==> config.mk <==
export PLATFORM = asap7
export DESIGN_NAME = booth_mult_seq_flat
export DESIGN_NICKNAME = d
export VERILOG_FILES = /design/src/rtl/booth_mult_seq_pkg.sv /design/src/rtl/booth_mult_seq_if.sv /design/src/rtl/booth_mult_seq_booth_step.sv /design/src/rtl/booth_mult_seq.sv /design/src/flat_wrapper.sv
export SDC_FILE = /design/constraint.sdc
export NUM_CORES = 1
export LEC_CHECK = 0
export ABC_AREA = 0
export BUFFER_PORTS_ARGS = -buffer_cell BUFx2_ASAP7_75t_R
export CAP_MARGIN = 25
export CORE_ASPECT_RATIO = 0.8
export CORE_MARGIN = 2
export CORE_UTILIZATION = 45
export CORNER = TC
export DETAILED_ROUTE_END_ITERATION = 8
export GPL_ROUTABILITY_DRIVEN = 0
export PLACE_DENSITY_LB_ADDON = 0.3
export SYNTH_ARGS = -nofsm -noshare
export SYNTH_HDL_FRONTEND = slang
export SYNTH_HIERARCHICAL = 1
export SYNTH_MINIMUM_KEEP_SIZE = 0
export SYNTH_SLANG_ARGS = --single-unit
==> constraint.sdc <==
# times in ps, capacitances in fF
create_clock -name clk -period 630 [get_ports clk]
set_input_delay 0 -clock clk [delete_from_list [all_inputs] [get_ports clk]]
set_output_delay 0 -clock clk [all_outputs]
set_load 2 [all_outputs]
==> src/rtl/booth_mult_seq_pkg.sv <==
// mult_pkg: shared types and sizing helpers for the sequential Booth multiplier.
//   state_t      - FSM state encoding (IDLE, RUN, DONE)
//   iter_count() - number of Booth steps for a given operand width
//   cnt_width()  - bits needed by the iteration counter for a given width
package mult_pkg;

  typedef enum logic [1:0] {
    IDLE = 2'd0,
    RUN  = 2'd1,
    DONE = 2'd2
  } state_t;

  // Operands are extended by one bit so signed and unsigned share the datapath,
  // hence one extra step beyond the operand width.
  function automatic int iter_count(input int width);
    return width + 1;
  endfunction

  function automatic int cnt_width(input int width);
    return $clog2(width + 2);
  endfunction

  localparam int DEFAULT_WIDTH = 32;
  localparam int DEFAULT_CNT_W = $clog2(DEFAULT_WIDTH + 2);

endpackage

==> src/rtl/booth_mult_seq_if.sv <==
// booth_mult_seq_if: start/done handshake and operand/result bus of the multiplier.
//   start, is_signed, a, b : request side (control unit -> multiplier)
//   busy, done, hi, lo     : status and HI/LO result (multiplier -> datapath)
// Modports: master = control unit / datapath, slave = multiplier.
interface booth_mult_seq_if #(
  parameter int WIDTH = 32
);
  logic             start;
  logic             is_signed;
  logic [WIDTH-1:0] a;
  logic [WIDTH-1:0] b;
  logic             busy;
  logic             done;
  logic [WIDTH-1:0] hi;
  logic [WIDTH-1:0] lo;

  modport master (
    output start, is_signed, a, b,
    input  busy, done, hi, lo
  );

  modport slave (
    input  start, is_signed, a, b,
    output busy, done, hi, lo
  );
endinterface

==> src/rtl/booth_mult_seq_booth_step.sv <==
// booth_step: one combinational radix-2 Booth iteration on (WIDTH+1)-bit operands.
//   acc_i/acc_o   : WIDTH+2-bit upper accumulator (one guard bit, so add/sub never overflows)
//   mplr_i/mplr_o : WIDTH+1-bit multiplier, shifted right each step
//   qm1_i/qm1_o   : Booth residual bit Q-1
//   mcand_i       : WIDTH+1-bit extended multiplicand
module booth_step #(
  parameter int WIDTH = 32
) (
  input  logic [WIDTH+1:0] acc_i,
  input  logic [WIDTH:0]   mplr_i,
  input  logic             qm1_i,
  input  logic [WIDTH:0]   mcand_i,
  output logic [WIDTH+1:0] acc_o,
  output logic [WIDTH:0]   mplr_o,
  output logic             qm1_o
);

  logic [WIDTH+1:0] mcand_ext;
  logic [WIDTH+1:0] sum;

  always_comb begin
    mcand_ext = {mcand_i[WIDTH], mcand_i};
    case ({mplr_i[0], qm1_i})
      2'b01:   sum = acc_i + mcand_ext;
      2'b10:   sum = acc_i - mcand_ext;
      default: sum = acc_i;
    endcase
    // Arithmetic right shift of {acc, mplr, qm1} as one long word.
    acc_o  = {sum[WIDTH+1], sum[WIDTH+1:1]};
    mplr_o = {sum[0], mplr_i[WIDTH:1]};
    qm1_o  = mplr_i[0];
  end

endmodule

==> src/rtl/booth_mult_seq.sv <==
// booth_mult_seq: sequential radix-2 Booth multiplier for mult/multu.
//   clk   : rising-edge clock
//   reset : synchronous active-high reset
//   bus   : slave side of booth_mult_seq_if (start/is_signed/a/b in, busy/done/hi/lo out)
// One Booth step per cycle for WIDTH+1 cycles; the product lands in HI/LO on the
// RUN->DONE edge and is held there until the next completion or reset.
//
// state | meaning
// IDLE  | waiting for start
// RUN   | iterating Booth steps, busy=1
// DONE  | hi/lo just updated, done=1; start here launches the next operation
module booth_mult_seq
  import mult_pkg::*;
#(
  parameter int WIDTH = 32
) (
  input logic             clk,
  input logic             reset,
  booth_mult_seq_if.slave bus
);

  localparam int              ITER     = iter_count(WIDTH);
  localparam int              CNT_W    = cnt_width(WIDTH);
  localparam logic [CNT_W-1:0] CNT_LAST = CNT_W'(ITER - 1);

  state_t           state_q, state_d;
  logic [WIDTH+1:0] acc_q, acc_d;
  logic [WIDTH:0]   mplr_q, mplr_d;
  logic             qm1_q, qm1_d;
  logic [WIDTH:0]   mcand_q, mcand_d;
  logic [CNT_W-1:0] cnt_q, cnt_d;
  logic [WIDTH-1:0] hi_q, hi_d;
  logic [WIDTH-1:0] lo_q, lo_d;

  logic [WIDTH+1:0] step_acc;
  logic [WIDTH:0]   step_mplr;
  logic             step_qm1;

  booth_step #(.WIDTH(WIDTH)) u_step (
    .acc_i   (acc_q),
    .mplr_i  (mplr_q),
    .qm1_i   (qm1_q),
    .mcand_i (mcand_q),
    .acc_o   (step_acc),
    .mplr_o  (step_mplr),
    .qm1_o   (step_qm1)
  );

  always_comb begin
    state_d = state_q;
    acc_d   = acc_q;
    mplr_d  = mplr_q;
    qm1_d   = qm1_q;
    mcand_d = mcand_q;
    cnt_d   = cnt_q;
    hi_d    = hi_q;
    lo_d    = lo_q;
    case (state_q)
      RUN: begin
        acc_d  = step_acc;
        mplr_d = step_mplr;
        qm1_d  = step_qm1;
        cnt_d  = cnt_q + CNT_W'(1);
        if (cnt_q == CNT_LAST) begin
          state_d = DONE;
          // Low 2*WIDTH bits of the 2*(WIDTH+1)-bit product {acc[WIDTH:0], mplr}.
          hi_d    = {step_acc[WIDTH-2:0], step_mplr[WIDTH]};
          lo_d    = step_mplr[WIDTH-1:0];
        end
      end
      default: begin
        // IDLE and DONE both fall back to IDLE unless a new request arrives.
        state_d = IDLE;
        if (bus.start) begin
          state_d = RUN;
          mcand_d = {bus.is_signed & bus.a[WIDTH-1], bus.a};
          mplr_d  = {bus.is_signed & bus.b[WIDTH-1], bus.b};
          acc_d   = '0;
          qm1_d   = 1'b0;
          cnt_d   = '0;
        end
      end
    endcase
  end

  always_ff @(posedge clk) begin
    if (reset) begin
      state_q <= IDLE;
      acc_q   <= '0;
      mplr_q  <= '0;
      qm1_q   <= 1'b0;
      mcand_q <= '0;
      cnt_q   <= '0;
      hi_q    <= '0;
      lo_q    <= '0;
    end else begin
      state_q <= state_d;
      acc_q   <= acc_d;
      mplr_q  <= mplr_d;
      qm1_q   <= qm1_d;
      mcand_q <= mcand_d;
      cnt_q   <= cnt_d;
      hi_q    <= hi_d;
      lo_q    <= lo_d;
    end
  end

  assign bus.busy = (state_q == RUN);
  assign bus.done = (state_q == DONE);
  assign bus.hi   = hi_q;
  assign bus.lo   = lo_q;

endmodule

==> src/flat_wrapper.sv <==
// flat-port wrapper written by rule: the top's interface ports become plain ports
module booth_mult_seq_flat import mult_pkg::*;
#(
  parameter int WIDTH = 32
)
  (clk, reset, bus_start, bus_is_signed, bus_a, bus_b, bus_busy, bus_done, bus_hi, bus_lo);
  booth_mult_seq_if #(.WIDTH(WIDTH)) bus_i ();
  input logic clk;
  input logic reset;
  input wire logic [$bits(bus_i.start)-1:0] bus_start;
  input wire logic [$bits(bus_i.is_signed)-1:0] bus_is_signed;
  input wire logic [$bits(bus_i.a)-1:0] bus_a;
  input wire logic [$bits(bus_i.b)-1:0] bus_b;
  output wire logic [$bits(bus_i.busy)-1:0] bus_busy;
  output wire logic [$bits(bus_i.done)-1:0] bus_done;
  output wire logic [$bits(bus_i.hi)-1:0] bus_hi;
  output wire logic [$bits(bus_i.lo)-1:0] bus_lo;
  assign bus_i.start = bus_start;
  assign bus_i.is_signed = bus_is_signed;
  assign bus_i.a = bus_a;
  assign bus_i.b = bus_b;
  assign bus_busy = bus_i.busy;
  assign bus_done = bus_i.done;
  assign bus_hi = bus_i.hi;
  assign bus_lo = bus_i.lo;
  booth_mult_seq #(.WIDTH(WIDTH)) u_core (.clk(clk), .reset(reset), .bus(bus_i));
endmodule
==> key figures, run 1 <==
Run status
  – Status: finished, final reports clean

Die
  – Top Ports: 134
  – Die Y: 22.2 um
  – Initial core utilization: 46.0%
  – Core area: 404 um^2
  – Die ar.: 593 um^2
  – Die Span X: 26.7 um
  – Rows: 66

Timing
  – Headroom to the max-slew limit: 33.4%
  – Final-layout worst hold slack: 3.50 ps
  – Clock skew: 19.5 ps
  – Unrepaired setup endpoints after global routing: false
  – Final setup TNS: 0 ps
  – Final Hold Fails: 0
  – Fin crit share: 97.3%
  – Slew at the pin closest to its max-slew limit: 213 ps
  – Max Fclk: 1630 MHz
  – Slew Limit Fails: 0
  – Setup Viol. Count Final: 0
  – Final Critical Period: 613 ps

Yosys
  – Top cells by count, synth: INVx1 (225), OA211x2 (188), DFFHQNx1 (173)
  – Prevailing post-synth register cell: DFFHQNx1
  – Cell count after synthesis: 1563
  – Most common cell in the netlist: INVx1
  – Top cells by area, synth: DFFHQNx1 (27%), OA211x2 (12%), XNOR2x2 (5.9%), BUFx2 (5.3%), INVx1 (5.3%)
  – Ys Warns: 34
  – Register bit total from synthesis: 173
  – Mapped Nets: 1632
  – Synth area leader: DFFHQNx1
  – Seq/Total Area, Yosys: 27.1%
  – Top-area cell type share of the netlist area: 27.1%
  – Netlist Area Pre-Place: 186 um^2
  – Avg Cell Area, Syn: 0.119 um^2
  – Synth unique cells: 43
  – Async S/R FF share, synth: 0%

Drt
  – # DRC: 0
  – M3 wire len: 2150 um
  – DR vias/cell: 7.85
  – DR iter-0 viols: 487
  – Wire per inst: 2.30 um
  – Total Wirelength: 4460 um
  – M4 wire len: 469 um
  – Detail Route Antenna Nets: 0
  – Pre-Repair DR Iteration Count: 5
  – Via count: 15226
  – Routed length on M2: 1710 um

Final layout
  – Antenna Cells: 0
  – P&R area growth vs syn: 14.7%
  – Share of cells above drive strength 1: 48.5%
  – Post-layout instance area: 213 um^2
  – Nets: 1864

Global route
  – First-pass GRT wire length: 6900 um
  – Number of global-route vias before repair: 13489
  – Overflow after GRT: 0
  – Largest net degree at the start of global routing: 67
  – GRT Total Usage: 8.95%

Place
  – Area post-placement: 191 um^2
  – Post-DP HPWL: 3150 um
  – Number of port buffers: 133

Power and ir drop
  – Cell Pwr Density: 4860 nW/um^2
  – Peak VDD IR: 3.13 mV
  – Tot Pwr: 0.00104 W
  – P_leak: 204 nW

Critical path
  – Critical path data arrival time: 683 ps
  – Worst-path cell chain: INVx1 > OR4x2 > OR5x1 > OA211x2 > XNOR2x1 > OR5x1 > OR3x1 > AO211x2 > AO21x1 > OA211x2 > AO221x1 > XOR2x2 > OR3x1 > OA211x2
  – Most frequent CP cell: OA211x2
  – CP max stage delay: 68 ps
  – CP max FO: 10
  – Slowest stage cell, crit path: OR4x2
  – Delay-heaviest family, CP: simple AND/OR/NAND/NOR gates
  – Setup crit start kind: register
  – Buf/Inv on CP: 1
  – Crit. End Element: register
  – Worst Path Required: 700 ps
  – Critical path class: register to register

Clock tree
  – H-tree lvl count: 4
  – Max Root-Sink Buffers: 2
  – Worst-path clk slew: 15 ps
  – # Post-CTS Setup Buffers: 0
  – Worst-Skew Late Latency: 92 ps
  – Total CTS buffers: 17
  – CTS sink count: 173
  – CTS tree: built
  – Root Buffer: BUFx8

Flow run
  – Max_cap viols: 0

Worst hold path
  – Worst min-delay path category: input pin to register
[metrics by stage]
step	util, %	cells	setup WS, ps
2_1_floorplan	-	1563	59.1
3_3_place_gp	47.1	1705	40.7
3_5_place_dp	47.3	1707	33.6
4_1_cts	52.8	1938	22.4
5_1_grt	52.8	1940	3.47
6_report	52.8	1940	16.9
[worst paths after layout]
kind                                         from           endpoint  slack (ps)  cells after the start
worst max-delay path            u_core/mcand_q[1]  u_core/bus.hi[28]          17                     14
worst min-delay path                     bus_b[3]   u_core/mplr_q[3]           4                      5
worst min register to register    u_core/cnt_q[4]    u_core/cnt_q[5]          69                      2
worst max register to register  u_core/mcand_q[1]  u_core/bus.hi[28]          17                     14
[layer usage]
layer  vias up  global-route usage, %  part of all wire, %
M1        5905                      -                    -
M2        8191                   21.2                   38
M3        1000                   17.9                   48
M4         130                   2.17                   11
M5           0                   2.02                  2.9
M6           0                      0                    0
M7           -                      0                    0
[cell families (layout without fill, tap and decap cells)]
family	after synthesis	count (layout)	share of synthesized area (%)
xor+xnor	96	96	8.29
simple gates	458	458	22.8
buf+inv	377	622	11.6
compound gates	434	434	28.4
flops	173	173	27.1
fa+ha+maj	25	25	1.80
[cell type report]
class	instances	area [um^2]
fill	2218	191
multi-input combinational	1013	114
sequential	173	50.4
timing repair buffer	363	27.5
inverter	227	9.99
clock buffer	21	6.04
tap	132	3.85
clock inverter	11	1.59
[layout by cell type (no fill, tap or decap), types with 30 or more instances in the layout]
master,synthesis,layout
BUFx2,135,334
OA211x2,188,188
OA21x2,30,30
NOR2x1,52,52
AND3x1,38,38
OR3x1,101,101
OR4x1,38,37
XNOR2x2,69,69
NAND2x1,71,71
AO21x1,83,82
AO221x1,40,40
DFFHQNx1,173,173
AND2x2,82,82
INVx1,225,224
[sequential cells by signal (all words and copies together) (netlist names)]
name and flops:
u_core/mplr_q 33, u_core/state_q 2, u_core/cnt_q 6, u_core/bus.lo 32, u_core/bus.hi 32, u_core/acc_q 34, u_core/qm1_q 1, u_core/mcand_q 33
[power breakdown]
| part | leakage (nW) | total [W] | internal, W | switching [W] |
|---|---|---|---|---|
| combinational | 155 | 0.000317 | 0.000154 | 0.000162 |
| clock | 11.0 | 0.000369 | 0.000214 | 0.000156 |
| sequential | 38.4 | 0.000352 | 0.000344 | 0.00000819 |
[worst reg2reg max path, stage by stage, from the launching register on]
cell	delay, ps
DFFHQNx1	57
INVx1	30
OR4x2	68
OR5x1	53
OA211x2	48
XNOR2x1	34
OR5x1	57
OR3x1	33
AO211x2	27
AO21x1	28
OA211x2	33
AO221x1	33
XOR2x2	29
OR3x1	27
OA211x2	36
[repair_timing]
action	in CTS	in global routing
hold buffers	199	2
hold endpoints to repair	69	2
endpoints found under the setup margin	0	2
resized for setup	0	1
Power figures use the tool's default switching activity.
==> run 2: changes to the inputs <==
- BUFFER_PORTS_ARGS: -buffer_cell BUFx2_ASAP7_75t_R -> not set
- CTS_CLUSTER_DIAMETER: not set -> 8
- DONT_BUFFER_PORTS: not set -> 1
- clock period: 630 -> 652 ps (I/O delays scaled with it)
==> key figures, run 2 (same netlist as run 1, synthesis figures left out) <==
Run status
  – Status: finished, final reports clean

Critical path
  – Buf/Inv on CP: 1
  – Setup crit start kind: register
  – CP max FO: 10
  – Crit. End Element: register
  – Worst Path Required: 721 ps
  – CP max stage delay: 77 ps
  – Slowest stage cell, crit path: OR4x1
  – Most frequent CP cell: OR5x1
  – Delay-heaviest family, CP: simple AND/OR/NAND/NOR gates
  – Critical path class: register to register
  – R2R Setup Slk: 24 ps
  – Worst-path cell chain: INVx1 > OR4x1 > OR5x1 > OA211x2 > XNOR2x1 > OR5x1 > OR5x1 > AO21x1 > AND2x2 > OA21x2 > AND3x1 > OR3x1 > OR3x1 > OA211x2
  – Critical path data arrival time: 697 ps

Drt
  – DR vias/cell: 8.12
  – Wire per inst: 2.47 um
  – M3 wire len: 2250 um
  – # DRC: 0
  – Total Wirelength: 4630 um
  – M4 wire len: 493 um
  – Detail Route Antenna Nets: 0
  – Routed length on M2: 1740 um
  – DR iter-0 viols: 391
  – Pre-Repair DR Iteration Count: 4
  – Via count: 15184

Clock tree
  – CTS tree: built
  – Root Buffer: BUFx8
  – # Post-CTS Setup Buffers: 0
  – H-tree lvl count: 4
  – Max Root-Sink Buffers: 2
  – CTS sink count: 173
  – Total CTS buffers: 17
  – Worst-path clk slew: 15 ps
  – Worst-Skew Late Latency: 88 ps

Timing
  – Final Critical Period: 628 ps
  – Slew at the pin closest to its max-slew limit: 198 ps
  – Clock skew: 15.0 ps
  – Worst setup margin: 24.3 ps
  – Fin crit share: 96.3%
  – Max Fclk: 1590 MHz
  – Final-layout worst hold slack: 2.98 ps
  – Slew Limit Fails: 0
  – Setup Viol. Count Final: 0
  – Final Hold Fails: 0
  – Unrepaired setup endpoints after global routing: false
  – Headroom to the max-slew limit: 38.2%
  – Final setup TNS: 0 ps

Power and ir drop
  – Cell Pwr Density: 4920 nW/um^2
  – Peak VDD IR: 2.07 mV
  – Tot Pwr: 0.00102 W
  – P_leak: 196 nW

Die
  – Die Y: 22.2 um
  – Initial core utilization: 46.0%
  – Die ar.: 593 um^2
  – Core area: 404 um^2
  – Top Ports: 134
  – Rows: 66
  – Die Span X: 26.7 um

Place
  – Number of port buffers: 0
  – Post-DP HPWL: 3120 um
  – Worst slack at placement: 50.9 ps

Final layout
  – Largest Register: u_core/acc_q
  – Flip-flop count of the largest register after layout: 34
  – Largest regs: u_core/acc_q: 34 flops, u_core/mcand_q: 33 flops, u_core/mplr_q: 33 flops
  – Nets: 1795
  – Antenna Cells: 0
  – Final Core Density: 51.5%
  – Share of cells above drive strength 1: 46.4%
  – Commonest non-fill, non-tap cell in the layout: BUFx2
  – Commonest non-fill, non-tap cells in the layout: BUFx2 (273), INVx1 (224), OA211x2 (188), DFFHQNx1 (173), OR3x1 (101)
  – P&R area growth vs syn: 11.8%
  – # fillers: 2180
  – Multi-input combinational cell area: 114 um^2
  – Seq. cell area: 50.4 um^2

Global route
  – Overflow after GRT: 0
  – GRT Total Usage: 9.23%
  – First-pass GRT wire length: 7090 um
  – Largest net degree at the start of global routing: 125
  – Number of global-route vias before repair: 13516

Worst hold path
  – Worst min-delay path category: input pin to register

Flow run
  – Max_cap viols: 0
## run 2: where the power goes
| group | internal [W] | leakage (nW) | switching, W | total, W |
|---|---|---|---|---|
| sequential | 0.000333 | 38.4 | 0.00000788 | 0.000341 |
| clock | 0.000230 | 11.7 | 0.000143 | 0.000373 |
| combinational | 0.000152 | 146 | 0.000159 | 0.000311 |
## run 2: path summary, 6_finish.rpt
| check | from | cells after the start | endpoint |
|---|---|---|---|
| max reg2reg | u_core/mcand_q[0] | 14 | u_core/bus.hi[27] |
| max | u_core/mcand_q[0] | 14 | u_core/bus.hi[27] |
| min reg2reg | u_core/cnt_q[4] | 2 | u_core/cnt_q[5] |
| min | bus_a[24] | 5 | u_core/mcand_q[24] |
## run 2: through the flow
| stage | cells | instance area (um^2) |
|---|---|---|
| 2_1_floorplan | 1563 | 186 |
| 3_3_place_gp | 1567 | 180 |
| 3_5_place_dp | 1567 | 180 |
| 4_1_cts | 1870 | 208 |
| 5_1_grt | 1871 | 208 |
| 6_report | 1871 | 208 |
## run 2: routing by layer
metal,up-vias,share of wire [%],global-route usage (%)
M1,5768,-,-
M2,8250,38,21.4
M7,-,0,0
M5,0,3.1,2.01
M4,137,11,2.40
M3,1029,49,18.8
M6,0,0,0
## run 2: layout make-up
cell class	count	area share [%]
timing repair buffer	294	10.5
multi-input combinational	1013	54.8
clock inverter	7	0.455
tap	132	1.85
inverter	227	4.80
clock buffer	25	3.33
sequential	173	24.2
## run 2: repair_timing
item                      4_1_cts  5_1_grt
resized for setup               0        0
hold buffers                  271        1
hold endpoints to repair       94        1
## run 2: tightest hold or removal path, delay by kind of cell
kind | cells | cell delay, ps
buffers and inverters | 4 | 67
AO/OA/AOI/OAI | 1 | 29
==> run 3: changes to the inputs <==
- ABC_AREA: 0 -> 1
==> key figures, run 3 <==
Critical path
  – Buf/Inv on CP: 1
  – Most frequent CP cell: NAND2x2
  – Worst Path Required: 714 ps
  – CP max stage delay: 48 ps
  – Crit. End Element: register
  – Critical path data arrival time: 670 ps
  – CP max FO: 10
  – Setup crit start kind: register
  – Slowest stage cell, crit path: DFFHQNx1
  – Reg2reg start: u_core/mcand_q[0]
  – Delay-heaviest family, CP: simple AND/OR/NAND/NOR gates
  – Worst setup startpoint: u_core/mcand_q[0]
  – Critical path class: register to register
  – Worst-path cell chain: INVx1 > NOR2x2 > NAND2x2 > OAI21x1 > NAND2x2 > NOR2x2 > AOI21x1 > OAI21x1 > NAND2x2 > NOR2x2 > NAND2x1 > NOR2x1 > NAND2x1 > NAND2x1 > NOR3x1 > OAI21x1 > NAND2x2 > AND3x1 > AO21x1 > AND2x2

Global route
  – Largest net degree at the start of global routing: 61
  – Overflow after GRT: 0
  – First-pass GRT wire length: 8040 um
  – GRT Total Usage: 9.14%
  – Number of global-route vias before repair: 15125

Drt
  – Detail Route Antenna Nets: 0
  – Wire per inst: 2.13 um
  – M3 wire len: 2120 um
  – Pre-Repair DR Iteration Count: 4
  – Routed length on M2: 2430 um
  – M4 wire len: 511 um
  – Total Wirelength: 5190 um
  – Via count: 16876
  – DR vias/cell: 6.92
  – DR iter-0 viols: 266
  – Top sig layer: M5
  – # DRC: 0

Timing
  – Final Hold Fails: 0
  – Unrepaired setup endpoints after global routing: false
  – Final setup TNS: 0 ps
  – Setup Viol. Count Final: 0
  – Worst setup margin: 44.0 ps
  – Clock skew: 20.8 ps
  – Final Critical Period: 608 ps
  – Max Fclk: 1640 MHz
  – Slew Limit Fails: 24
  – Fin crit share: 93.2%
  – Headroom to the max-slew limit: -7.03%
  – Slew at the pin closest to its max-slew limit: 342 ps

Clock tree
  – Worst-path clk slew: 15 ps
  – CTS tree: built
  – Worst-Skew Late Latency: 93 ps
  – CTS sink count: 173
  – Max Root-Sink Buffers: 2
  – Total CTS buffers: 17
  – Root Buffer: BUFx8
  – H-tree lvl count: 4

Die
  – Die ar.: 682 um^2
  – Rows: 72
  – Initial core utilization: 45.9%
  – Core area: 479 um^2
  – Top Ports: 134
  – Die Y: 23.8 um
  – Die Span X: 28.7 um

Yosys
  – Cell count after synthesis: 2001
  – Top-area cell type share of the netlist area: 23.0%
  – Synth unique cells: 33
  – Seq/Total Area, Yosys: 23.0%
  – Synth area leader: DFFHQNx1
  – Prevailing post-synth register cell: DFFHQNx1
  – Async S/R FF share, synth: 0%
  – Top cells by count, synth: NAND2x1 (373), INVx1 (335), AOI21x1 (173), DFFHQNx1 (173), OAI21x1 (160)
  – Ys Warns: 34
  – Mapped Nets: 2070
  – Top cells by area, synth: DFFHQNx1 (23%), NAND2x1 (15%), AOI21x1 (9.2%), OAI21x1 (8.5%), NAND3x1 (7.0%)
  – Most common cell in the netlist: NAND2x1
  – Register bit total from synthesis: 173
  – Avg Cell Area, Syn: 0.110 um^2
  – Netlist Area Pre-Place: 220 um^2

Place
  – Worst slack at placement: 58.4 ps
  – Post-DP HPWL: 3890 um
  – Number of port buffers: 0
  – Placed Cells: 2038

Final layout
  – Antenna Cells: 0
  – Nets: 2353
  – # fillers: 2451
  – Finished Layout Cells: 2440
  – Largest Register: u_core/acc_q
  – Largest regs: u_core/acc_q: 34 flops, u_core/mcand_q: 33 flops, u_core/mplr_q: 33 flops
  – Flip-flop count of the largest register after layout: 34
  – P&R area growth vs syn: 14.8%
  – Commonest non-fill, non-tap cell in the layout: NAND2x1
  – Commonest non-fill, non-tap cells in the layout: NAND2x1 (373), BUFx2 (370), INVx1 (333), AOI21x1 (173), DFFHQNx1 (173)
  – Share of cells above drive strength 1: 28.4%

Run status
  – Failing checks: max-slew violations
  – Status: finished with violations

Worst hold path
  – Worst min-delay path category: input pin to register
  – Hold wc startpoint: bus_a[1]

Power and ir drop
  – P_leak: 222 nW
  – Cell Pwr Density: 4050 nW/um^2
  – Peak VDD IR: 2.51 mV

Flow run
  – Max_cap viols: 0
## run 3: cell types whose count changed in the layout (fill, tap and decap cells not counted), moves of 103 or more
cell | before | now
OAI21x1 | 16 | 160
AOI21x1 | 16 | 173
INVx1 | 224 | 333
NOR2x1 | 52 | 155
OA211x2 | 188 | 1
NAND2x1 | 71 | 373
## run 3: layout make-up
type / instances / area [um^2] / area share (%)
Sequential cell: 173 / 50.4 / 20.0
Timing Repair Buffer: 388 / 29.0 / 11.5
Inverter: 343 / 15.2 / 6.02
Clock buffer: 19 / 5.86 / 2.32
Clock inverter: 12 / 2.84 / 1.13
Multi-Input combinational cell: 1361 / 145 / 57.4
Tap cell: 144 / 4.20 / 1.66
## run 3: stage by stage
stage	total power [W]	hold slack (ps)	utilization, %	cell area (um^2)
after floorplan	0.000604	6.33	-	220
after global placement	0.000619	1.27	45.2	216
after detailed placement	0.000622	2.01	45.2	216
after CTS	0.00102	0.419	52.3	250
after global routing	0.00105	0.264	52.7	252
final	0.00102	1.92	52.7	252
## run 3: kinds of logic (layout without fill, tap and decap cells)
family | count (synthesis) | count (layout) | synth area share (%)
AND/OR/NAND/NOR | 813 | 813 | 37.3
AO/OA/AOI/OAI | 508 | 508 | 25.6
buffers and inverters | 467 | 762 | 11.2
flip-flops | 173 | 173 | 23.0
XOR/XNOR | 36 | 36 | 2.65
adder cells (fa/ha/maj) | 4 | 4 | 0.272
## run 3: path summary, 6_finish.rpt
path,to,slack (ps),cells after the start
setup reg to reg,u_core/acc_q[30],44,20
hold / removal,u_core/mcand_q[1],2,6
hold reg to reg,u_core/cnt_q[3],64,1
setup / recovery,u_core/acc_q[30],44,20
## run 3: repair_timing
action,4_1_cts,5_1_grt
setup buffers,0,0
hold buffers,344,27
hold endpoints to repair,117,27
## run 3: worst register-to-register path, stage delays in order (launching register included)
cell,delay [ps]
DFFHQNx1,48
INVx1,32
NOR2x2,43
NAND2x2,37
OAI21x1,46
NAND2x2,42
NOR2x2,34
AOI21x1,28
OAI21x1,24
NAND2x2,30
NOR2x2,22
NAND2x1,27
NOR2x1,21
NAND2x1,19
NAND2x1,13
NOR3x1,13
OAI21x1,16
NAND2x2,21
AND3x1,27
AO21x1,17
AND2x2,19
## run 3: power by group
group | switching [W] | internal (W) | total (W)
Clock | 0.000156 | 0.000206 | 0.000362
Combinational | 0.000204 | 0.000124 | 0.000329
Sequential | 0.00000320 | 0.000329 | 0.000332
Total | 0.000364 | 0.000658 | 0.00102
## run 3: layer usage
metal  global-route usage, %  up-vias
M1                         -     6807
M2                      24.7     9168
M3                      15.4      810
M4                      3.00       91
M5                      1.64        0
M6                         0        0
M7                         0        -
